===== src/rtl/bit_serializer_pkg.sv =====
`default_nettype none
// ---------------------------------------------------------------------------
// bit_serializer_pkg : FSM encodings and width helper shared by the serial
//                      sequence-detector blocks.        Rev 1.0
// ---------------------------------------------------------------------------
package bit_serializer_pkg;

  typedef enum logic [0:0] {
    ST_IDLE  = 1'b0,
    ST_SHIFT = 1'b1
  } ser_state_e;

  // Ceiling log2, never below 1 so a counter always has at least one bit.
  function automatic int clog2(input int n);
    int r;
    r = 0;
    for (int i = 0; i < 31; i++) begin
      if ((1 << i) < n) r = i + 1;
    end
    return (r < 1) ? 1 : r;
  endfunction

endpackage
`default_nettype wire


===== src/rtl/bit_serializer.sv =====
`default_nettype none
// ---------------------------------------------------------------------------
// bit_serializer : holding + shift register word serializer, tick-paced,
//                  gapless when the next word is already queued. Rev 1.0
// ---------------------------------------------------------------------------
module bit_serializer
  import bit_serializer_pkg::*;
#(
  parameter int WIDTH     = 8,
  parameter int MSB_FIRST = 1,
  parameter int IDLE_BIT  = 0
) (
  input  logic             clk,
  input  logic             rst,
  input  logic             tick,
  input  logic             flush,
  input  logic [WIDTH-1:0] din,
  input  logic             din_valid,
  output logic             din_ready,
  output logic             ser_out,
  output logic             ser_valid,
  output logic             busy,
  output logic             underrun
);

  localparam int               CNT_W    = clog2(WIDTH);
  localparam logic [CNT_W-1:0] LAST_CNT = CNT_W'(WIDTH - 1);
  localparam logic             IDLE_LVL = (IDLE_BIT != 0);

  ser_state_e       state_q;
  logic [WIDTH-1:0] hold_q;
  logic             hold_full_q;
  logic [WIDTH-1:0] shreg_q;
  logic [CNT_W-1:0] bit_cnt_q;
  logic             ser_out_q;
  logic             ser_valid_q;
  logic             busy_q;
  logic             underrun_q;

  logic             w_accept;
  logic             w_last;
  logic             w_load;
  logic             w_step;
  logic             w_end;
  logic [WIDTH-1:0] w_src;
  logic             w_bit;
  logic [WIDTH-1:0] w_next_sh;
  logic             hold_full_d;
  logic             shifting_d;

  assign din_ready = ~hold_full_q & ~flush & ~rst;
  assign w_accept  = din_valid & din_ready;
  assign w_last    = (bit_cnt_q == LAST_CNT);

  // A load never coincides with an accept: loading needs holding full,
  // accepting needs it empty.
  assign w_load = tick & hold_full_q & ((state_q == ST_IDLE) | w_last);
  assign w_step = tick & (state_q == ST_SHIFT) & ~w_last;
  assign w_end  = tick & (state_q == ST_SHIFT) & w_last & ~hold_full_q;

  // Emitted bit and the remaining word come from the same source: the
  // holding word on a load, otherwise the shift register.
  assign w_src     = w_load ? hold_q : shreg_q;
  assign w_bit     = (MSB_FIRST != 0) ? w_src[WIDTH-1] : w_src[0];
  assign w_next_sh = (MSB_FIRST != 0) ? (w_src << 1) : (w_src >> 1);

  assign hold_full_d = w_accept | (hold_full_q & ~w_load);
  assign shifting_d  = w_load | ((state_q == ST_SHIFT) & ~w_end);

  always_ff @(posedge clk or posedge rst) begin
    if (rst) begin
      state_q     <= ST_IDLE;
      hold_q      <= '0;
      hold_full_q <= 1'b0;
      shreg_q     <= '0;
      bit_cnt_q   <= '0;
      ser_out_q   <= IDLE_LVL;
      ser_valid_q <= 1'b0;
      busy_q      <= 1'b0;
      underrun_q  <= 1'b0;
    end else if (flush) begin
      state_q     <= ST_IDLE;
      hold_full_q <= 1'b0;
      shreg_q     <= '0;
      bit_cnt_q   <= '0;
      ser_out_q   <= IDLE_LVL;
      ser_valid_q <= 1'b0;
      busy_q      <= 1'b0;
      underrun_q  <= 1'b0;
    end else begin
      hold_full_q <= hold_full_d;
      if (w_accept) hold_q <= din;
      busy_q     <= hold_full_d | shifting_d;
      underrun_q <= w_end;
      if (w_load) begin
        state_q     <= ST_SHIFT;
        shreg_q     <= w_next_sh;
        ser_out_q   <= w_bit;
        ser_valid_q <= 1'b1;
        bit_cnt_q   <= '0;
      end else if (w_step) begin
        shreg_q   <= w_next_sh;
        ser_out_q <= w_bit;
        bit_cnt_q <= bit_cnt_q + 1'b1;
      end else if (w_end) begin
        state_q     <= ST_IDLE;
        ser_out_q   <= IDLE_LVL;
        ser_valid_q <= 1'b0;
      end
    end
  end

  assign ser_out   = ser_out_q;
  assign ser_valid = ser_valid_q;
  assign busy      = busy_q;
  assign underrun  = underrun_q;

endmodule
`default_nettype wire


===== config.mk =====
export PLATFORM = asap7
export DESIGN_NAME = bit_serializer
export DESIGN_NICKNAME = d
export VERILOG_FILES = /design/src/rtl/bit_serializer_pkg.sv /design/src/rtl/bit_serializer.sv
export SDC_FILE = /design/constraint.sdc
export NUM_CORES = 1
export LEC_CHECK = 0
export ABC_AREA = 1
export BUFFER_PORTS_ARGS = -buffer_cell BUFx3_ASAP7_75t_R
export CORE_MARGIN = 2
export CORE_UTILIZATION = 30
export CORNER = TC
export CTS_CLUSTER_SIZE = 24
export DETAILED_ROUTE_END_ITERATION = 6
export GPL_ROUTABILITY_DRIVEN = 0
export MAX_ROUTING_LAYER = M5
export PLACE_DENSITY = 0.52
export SKIP_CTS_REPAIR_TIMING = 1
export SLEW_MARGIN = 25
export SYNTH_ARGS = -nofsm -noshare
export SYNTH_HDL_FRONTEND = slang
export SYNTH_SLANG_ARGS = --single-unit

===== constraint.sdc =====
# times in ps, capacitances in fF
create_clock -name clk -period 515 [get_ports clk]
set_clock_uncertainty 5 [all_clocks]
set_input_delay 77.25 -clock clk [delete_from_list [all_inputs] [get_ports clk]]
set_output_delay 77.25 -clock clk [all_outputs]
set_load 1 [all_outputs]

==> impl_metrics.json, run 1 <==
{
  "status": "completed",
  "grt_use_m2_pct": 6.19,
  "critical_path.slowest_cell": "DFFASRHQNx1",
  "start_util_pct": 31.8,
  "cts.htree.levels": 1,
  "cts_tree": "done",
  "netlist_area_sq_um": 18.9,
  "yosysTopAreaCellShare_pct": 46.1,
  "syn_area_per_cell_sq_um": 0.149,
  "finalSetupViolations": 0,
  "crit_arrival_ps": 335,
  "maxCapViolCount": 0,
  "dp_hpwl_microns": 248,
  "p_leak_uw": 0.0146,
  "r2r_cells": 6,
  "finalMaxSlewViolations": 0,
  "cp.required_ps": 540,
  "reg2reg_slack_ps": 205,
  "ioPinCount": 18,
  "r2r_end": "shreg_q[5]",
  "cp-endpoint": "shreg_q[5]",
  "period_needed_ps": 310,
  "area_delta_synth_final_pct": 19.9,
  "antenna_cells": 0,
  "yosys_register_bits": 23,
  "worstMarginPinSlew_ps": 104,
  "crit_family": "simple AND/OR/NAND/NOR gates",
  "grt_use_m4_pct": 0.857,
  "die-area_sq_um": 143,
  "maxSlewHeadroom_pct": 67.4,
  "insertion_delay_ps": 49,
  "cts_made_buffers": 3,
  "m3_usage_pct": 5.52,
  "grt_pass1_vias": 1082,
  "intPower_uw": 61.3,
  "drive_gt1_share_pct": 22.8,
  "start_kind": "flip-flop",
  "yosysWarnings": 1,
  "rows": 28,
  "p_comb_share_pct": 25.6,
  "routedWlPerCell_microns": 1.37,
  "r2r_start": "bit_cnt_q[0]",
  "grt_max_degree": 25,
  "powerDensity_nw_per_um2": 4270,
  "hold_path.class": "in -> reg",
  "synth_cells": 127,
  "grt_overflow": 0,
  "fin_nets": 181,
  "synth_most_common_cell": "DFFASRHQNx1",
  "synth_commonest_cells": "DFFASRHQNx1, INVx1, NOR2x1",
  "rsz0062_at_grt": "false",
  "fin_area_sq_um": 22.7,
  "fin_crit_sh_pct": 60.2,
  "portBuffers": 17,
  "synthTopCellsByArea": "DFFASRHQNx1, OAI21x1, NOR2x1",
  "hold_violations": 0,
  "crit_start": "bit_cnt_q[0]",
  "path_cells": "NOR2x2 -> AOI21x1 -> OAI21x1 -> NOR2x2 -> NAND2x1 -> OAI21x1",
  "cp-end-kind": "flip-flop",
  "ant_nets": 0,
  "clockPowerShare_pct": 24.9,
  "grt_pass1_wl_microns": 519,
  "grtUsageTotal_pct": 3.79,
  "vias_per_cell": 4.99,
  "power_switching_uw": 35.6,
  "drc": 0,
  "yosysUniqueCellTypes": 21,
  "postPlaceCellArea_sq_um": 22.4,
  "cts_buffer_depth": 2,
  "dieWidth_microns": 11.9,
  "cp_max_fo": 14,
  "max-vdd-ir-drop_uv": 791,
  "tns_ps": 0,
  "critical_path_class": "reg -> reg",
  "die_y_microns": 11.9,
  "root_buffer": "BUFx2",
  "yosys.area.top_type": "DFFASRHQNx1",
  "yosys_most_used_dff": "DFFASRHQNx1",
  "vias": 1113,
  "crit_buf_inv": 0,
  "p_sw_share_pct": 36.7,
  "synthArstFlopShare_pct": 100,
  "fmax_ghz": 3.22,
  "busiest_layer": "M2",
  "first_pass_iters": 2,
  "path_depth": 6,
  "coreArea_sq_um": 59.6,
  "slowest_delay_ps": 79,
  "clkSlewWorstSetupHoldPaths_ps": 39,
  "seqPwrFrac_pct": 49.6,
  "drtIter0Drc": 13,
  "yosysSeqAreaShare_pct": 46.1,
  "cts.sinks": 23,
  "wl_microns": 306
}
## cell type report
cell class              instances  area (sq um)
fillers                       331          36.9
flip-flops and latches         23          8.72
multi-input cells              77          8.35
well taps                      56          1.63
repair buffers                 18          1.57
inverters                      22          1.11
tie cells                      23          1.01
clock buffers                   4         0.292
## per-stage QoR
step                      instances  setup slack [ps]  utilization [%]  total power [uW]  hold WS [ps]
final                           223               205             38.1              96.9          33.8
after CTS                       223               202             38.1              97.9          32.1
after global placement          219               215             37.6              74.2          58.4
after floorplan                 149               208                -              70.3          56.1
after global routing            223               189             38.1               101          29.7
after detailed placement        219               207             37.6              74.5          58.3
## layer usage
layer	part of all wire, %	routed length, microns
M2	42	128
M3	47	143
M4	6.2	19
M5	5.2	16
M6	0	0
M7	0	0
## cells by family (layout without fill, tap and decap cells)
kind of cell,Yosys count,in the layout,share of synthesized area (%)
other,1,23,0.231
buffers and inverters,26,44,9.55
DFF,23,23,46.1
and+or+nand+nor,47,47,27.6
AOI/OAI and AO/OA,30,30,16.6
## state kept, by name, indices dropped and copies added (netlist names)
| signal | flops |
|---|---|
| hold_q | 8 |
| ser_valid | 1 |
| bit_cnt_q | 3 |
| underrun | 1 |
| shreg_q | 7 |
| ser_out | 1 |
| busy | 1 |
| hold_full_q | 1 |
## placed cells by master, fill, tap and decap left out
cell,synthesis,layout
INVx4,2,2
AOI21x1,4,4
DFFASRHQNx1,23,23
NOR2x1,16,16
BUFx3,0,18
OAI21x1,13,13
NAND2x2,7,7
NAND2x1,6,6
BUFx2,0,4
OA21x2,1,1
AND3x1,4,4
NOR2x2,2,2
OR2x2,1,1
INVx1,19,19
INVx5,1,1
AO21x1,12,12
OR3x1,1,1
TIEHIx1,1,23
NOR3x1,7,7
AND2x2,2,2
NAND3x1,1,1
## how the worst min path moves through the flow
stage / start / to / slack (ps) / cells after the start
after global routing: din[6] / hold_q[6] / 30 / 2
after CTS: din[6] / hold_q[6] / 32 / 2
final: din[6] / hold_q[6] / 34 / 2
after floorplan: bit_cnt_q[1] / bit_cnt_q[1] / 56 / 1
after global placement: bit_cnt_q[1] / bit_cnt_q[1] / 58 / 1
after detailed placement: bit_cnt_q[1] / bit_cnt_q[1] / 58 / 1
## power by group through the flow
stage	Clock [uW]	Combinational, uW	Sequential, uW
after global placement	0	24.7	49.5
after detailed placement	0	25.0	49.5
final	24.1	24.8	48.0
after floorplan	0	21.6	48.7
after CTS	24.7	25.1	48.1
after global routing	26.1	26.4	48.4
No activity file was read; power rests on OpenSTA's default activity.
==> run 2: changes to the inputs <==
--- a/config.mk
+++ b/config.mk
@@ -14,7 +14,7 @@
 export DETAILED_ROUTE_END_ITERATION = 6
 export GPL_ROUTABILITY_DRIVEN = 0
 export MAX_ROUTING_LAYER = M5
-export PLACE_DENSITY = 0.52
+export PLACE_DENSITY = 0.53
 export SKIP_CTS_REPAIR_TIMING = 1
 export SLEW_MARGIN = 25
 export SYNTH_ARGS = -nofsm -noshare
==> constraint.sdc (replaced) <==
# times in ps, capacitances in fF
create_clock -name clk -period 260 [get_ports clk]
set_clock_uncertainty 5 [all_clocks]
set_input_delay 39 -clock clk [delete_from_list [all_inputs] [get_ports clk]]
set_output_delay 39 -clock clk [all_outputs]
set_load 1 [all_outputs]
==> run 2 against run 1 <==
Effect of this change:
- maximum frequency is 24% higher
- final cell count is 9.4% higher
- critical path depth is 1 higher
==> impl_metrics.json, run 2 (synthesis results as in run 1) <==
{
  "fillerInstances": 327,
  "worstMarginPinSlew_ps": 69.2,
  "die_y_microns": 11.9,
  "r2r_end": "shreg_q[2]",
  "power_switching_uw": 72.6,
  "p_comb_share_pct": 27.3,
  "rsz0062_at_grt": "false",
  "hold_path.class": "in -> async",
  "first_pass_iters": 2,
  "finalMaxSlewViolations": 0,
  "routedWlPerCell_microns": 1.31,
  "final_cell_mix": "BUFx3, DFFASRHQNx1, TIEHIx1",
  "ioPinCount": 18,
  "seqPwrFrac_pct": 44.3,
  "grt_max_degree": 24,
  "drive_gt1_share_pct": 31.9,
  "top_register": "hold_q",
  "clkSlewWorstSetupHoldPaths_ps": 40,
  "root_buffer": "BUFx2",
  "m4WireLength_microns": 22,
  "r2r_cells": 7,
  "reg2reg_slack_ps": 10,
  "intPower_uw": 141,
  "cts_made_buffers": 3,
  "fin_util_pct": 41.3,
  "insertion_delay_ps": 49,
  "p_leak_uw": 0.0173,
  "grt_pass1_wl_microns": 534,
  "grt_pass1_vias": 1167,
  "finalSetupViolations": 0,
  "r2r_start": "ser_valid",
  "wl_m3_microns": 144,
  "seq_area_sq_um": 8.72,
  "cts.sinks": 23,
  "multi_input_area_sq_um": 8.35,
  "whs_ps": 4.41,
  "cp_max_fo": 7,
  "clockPowerShare_pct": 28.4,
  "wl_m2_microns": 132,
  "dieWidth_microns": 11.9,
  "antenna_cells": 0,
  "start_util_pct": 31.8,
  "wl_microns": 319,
  "maxSlewHeadroom_pct": 78.4,
  "portBuffers": 17,
  "critical_path_class": "reg -> reg",
  "drc": 0,
  "rows": 28,
  "drtIter0Drc": 19,
  "grt_overflow": 0,
  "grtUsageTotal_pct": 3.87,
  "crit_arrival_ps": 278,
  "area_delta_synth_final_pct": 30.0,
  "ant_nets": 0,
  "cts_tree": "done",
  "max-vdd-ir-drop_uv": 1800,
  "period_needed_ps": 250,
  "cp-end-kind": "flip-flop",
  "fin_nets": 202,
  "largest_reg_flops": 8,
  "die-area_sq_um": 143,
  "cts.htree.levels": 1,
  "cts_buffer_depth": 2,
  "dp_hpwl_microns": 249,
  "coreArea_sq_um": 59.6,
  "p_sw_share_pct": 34.0,
  "hold_violations": 0,
  "vias": 1197,
  "status": "completed",
  "final_common_cell": "BUFx3",
  "maxCapViolCount": 0,
  "crit_start": "ser_valid",
  "start_kind": "flip-flop",
  "reg_top3": "hold_q: 8 flops, shreg_q: 7 flops, bit_cnt_q: 3 flops",
  "vias_per_cell": 4.91,
  "fmax_ghz": 4.00,
  "fin_crit_sh_pct": 96.2,
  "powerDensity_nw_per_um2": 8660,
  "cp-endpoint": "shreg_q[2]",
  "cp.required_ps": 288
}
run 2: cell count changes in the layout (fill, tap and decap cells not counted):
cell and change:
BUFx3 +12, BUFx2 +7, INVx2 +1, BUFx6f +1
BUFx10 +1, INVx1 -1
run 2: worst min path at each step:
stage | start | to | slack, ps | cells after the start
global route | rst | hold_q[6] | 5 | 3
floorplan | flush | underrun | 31 | 1
finish | rst | bit_cnt_q[1] | 4 | 3
global placement | flush | underrun | 57 | 2
detailed placement | flush | underrun | 57 | 2
CTS | din[6] | hold_q[6] | -7 | 2
run 2: layer usage:
metal  vias to the layer above  global-route usage [%]  part of all wire, %
M7                           -                       -                    0
M5                           0                    1.94                  6.0
M6                           0                       -                    0
M3                          33                    5.39                   45
M4                          12                   0.914                  6.9
M1                         495                       -                    -
M2                         657                    6.42                   41
run 2: worst max-delay path, cell delays in order (launching register included):
cell and delay (ps):
DFFASRHQNx1 86, INVx4 16, NAND2x2 10, AO21x1 25, INVx1 22, NOR2x2 24, BUFx6f 29, OAI21x1 14
run 2: area by class of cell:
type | count | area share [%]
Multi-Input combinational cell | 77 | 33.9
Inverter | 22 | 4.56
Tie cell | 23 | 4.09
Timing Repair Buffer | 39 | 13.6
Tap cell | 56 | 6.64
Sequential cell | 23 | 35.4
Clock buffer | 4 | 1.72
run 2: through the flow:
| step | TNS [ps] | std cells | setup WS [ps] | instance area [sq um] | power, uW |
|---|---|---|---|---|---|
| after global placement | 0 | 224 | 3.16 | 22.8 | 149 |
| after detailed placement | 0 | 224 | 0.512 | 22.8 | 149 |
| after floorplan | 0 | 149 | 4.78 | 19.9 | 139 |
| final | 0 | 244 | 9.89 | 24.6 | 213 |
| after CTS | -11.6 | 228 | -5.13 | 23.3 | 209 |
| after global routing | 0 | 244 | 2.44 | 24.6 | 223 |
run 2: power groups by stage:
stage | registers, uW | clock network (uW) | logic (uW)
after floorplan | 96.5 | 0 | 42.7
after global placement | 97.5 | 0 | 51.1
after detailed placement | 97.4 | 0 | 51.4
after CTS | 94.7 | 62.5 | 51.7
after global routing | 95.3 | 65.8 | 61.8
final | 94.5 | 60.5 | 58.3
==> run 3: changes to the inputs <==
--- a/config.mk
+++ b/config.mk
@@ -6,7 +6,7 @@
 export NUM_CORES = 1
 export LEC_CHECK = 0
 export ABC_AREA = 1
-export BUFFER_PORTS_ARGS = -buffer_cell BUFx3_ASAP7_75t_R
+export BUFFER_PORTS_ARGS = -buffer_cell BUFx2_ASAP7_75t_R
 export CORE_MARGIN = 2
 export CORE_UTILIZATION = 30
 export CORNER = TC
==> run 3 against run 2 <==
Effect of this change:
- critical path depth unchanged
- setup slack worse by 1.0 ps
- total power is 8.1% lower
- global-route usage decreased by 0.16 points
- combinational power decreased by 6.2%
- utilization is 1.1 points lower
- largest cell class unchanged
- largest power group unchanged
==> impl_metrics.json, run 3 (synthesis results as in run 1) <==
{
  "max-vdd-ir-drop_uv": 1720,
  "fin_nets": 199,
  "p_leak_uw": 0.0160,
  "grt_pass1_vias": 1121,
  "p_comb_share_pct": 27.9,
  "drive_gt1_share_pct": 30.8,
  "wl_m2_microns": 126,
  "die_y_microns": 11.9,
  "finalSetupViolations": 0,
  "dp_hpwl_microns": 245,
  "area_delta_synth_final_pct": 26.7,
  "worstMarginPinSlew_ps": 69.1,
  "start_util_pct": 31.8,
  "rows": 28,
  "largest_reg_flops": 8,
  "power_switching_uw": 70.4,
  "cts.htree.levels": 1,
  "p_sw_share_pct": 35.9,
  "root_buffer": "BUFx2",
  "cp_max_fo": 8,
  "portBuffers": 17,
  "critical_path_class": "reg -> reg",
  "powerDensity_nw_per_um2": 8180,
  "totalPowerFinal_uw": 196,
  "cp.required_ps": 286,
  "drc": 0,
  "maxCapViolCount": 0,
  "dieWidth_microns": 11.9,
  "die-area_sq_um": 143,
  "hold_path.class": "in -> async",
  "finalMaxSlewViolations": 0,
  "grt_max_degree": 24,
  "period_needed_ps": 251,
  "first_pass_iters": 2,
  "top_register": "hold_q",
  "drtIter0Drc": 10,
  "vias_per_cell": 4.86,
  "crit_arrival_ps": 277,
  "fin_crit_sh_pct": 96.6,
  "ant_nets": 0,
  "m4WireLength_microns": 22,
  "hold_violations": 0,
  "cts_made_buffers": 3,
  "maxSlewHeadroom_pct": 78.4,
  "cts.sinks": 23,
  "fin_area_sq_um": 24.0,
  "seqPwrFrac_pct": 48.3,
  "cts_tree": "done",
  "ioPinCount": 18,
  "reg_top3": "hold_q: 8 flops, shreg_q: 7 flops, bit_cnt_q: 3 flops",
  "final_common_cell": "BUFx2",
  "clockPowerShare_pct": 23.8,
  "coreArea_sq_um": 59.6,
  "grt_overflow": 0,
  "whs_ps": 6.48,
  "insertion_delay_ps": 48,
  "antenna_cells": 0,
  "final_cell_mix": "BUFx2, DFFASRHQNx1, TIEHIx1",
  "grt_pass1_wl_microns": 515,
  "grtUsageTotal_pct": 3.72,
  "start_kind": "flip-flop",
  "wl_m3_microns": 137,
  "routedWlPerCell_microns": 1.27,
  "fmax_ghz": 3.98,
  "vias": 1171,
  "wl_microns": 307,
  "cts_buffer_depth": 2,
  "clkSlewWorstSetupHoldPaths_ps": 38,
  "cp-end-kind": "flip-flop",
  "intPower_uw": 126,
  "status": "completed",
  "postPlaceCellArea_sq_um": 22.5
}
run 3: cell count changes in the layout (fill, tap and decap cells not counted):
cell	previous run	this run
BUFx10	1	0
BUFx2	11	29
BUFx3	30	10
run 3: worst paths after layout:
check	endpoint	startpoint	slack (ps)	cells past startpoint
setup / recovery	shreg_q[2]	ser_valid	9	7
hold / removal	ser_valid	rst	6	3
setup reg to reg	shreg_q[2]	ser_valid	9	7
hold reg to reg	bit_cnt_q[1]	bit_cnt_q[1]	56	1
max in group asynchronous	shreg_q[2]	rst	218	3
min in group clk	hold_q[7]	din[7]	10	3
run 3: layer usage:
metal  track usage [%]  vias up  share of wire, %
M1                   -      489                 -
M2                6.04      633                41
M3                5.21       37                45
M4               0.886       12               7.2
M5                1.94        0               7.2
M6                   -        0                 0
M7                   -        -                 0
run 3: worst max-delay path, stage by stage, from the launching register on:
cell	delay [ps]
DFFASRHQNx1	87
INVx4	17
NAND2x2	10
AO21x1	25
INVx1	21
NOR2x2	21
BUFx6f	29
OAI21x1	15
run 3: metrics by stage:
step | setup TNS, ps | utilization [%] | worst slack [ps] | std cells
global placement | -0.123 | 37.8 | -0.123 | 223
floorplan | 0 | - | 4.78 | 149
CTS | -52.4 | 38.3 | -11.1 | 227
detailed placement | -13.9 | 37.8 | -4.88 | 223
global route | -1.60 | 40.2 | -1.60 | 241
finish | 0 | 40.2 | 8.86 | 241
run 3: area by class of cell:
type	instances	area [sq um]
timing repair buffer	36	2.84
fill	320	35.6
sequential	23	8.72
tie	23	1.01
clock buffer	4	0.292
inverter	22	1.12
multi-input combinational	77	8.35
tap	56	1.63
run 3: power groups by stage:
stage          Clock, uW  Sequential [uW]  Combinational (uW)
3_3_place_gp           0             97.5                49.0
5_1_grt             50.9             95.6                58.2
3_5_place_dp           0             97.6                49.4
2_1_floorplan          0             96.5                42.7
6_report            46.6             94.7                54.7
4_1_cts             48.2             94.9                49.6
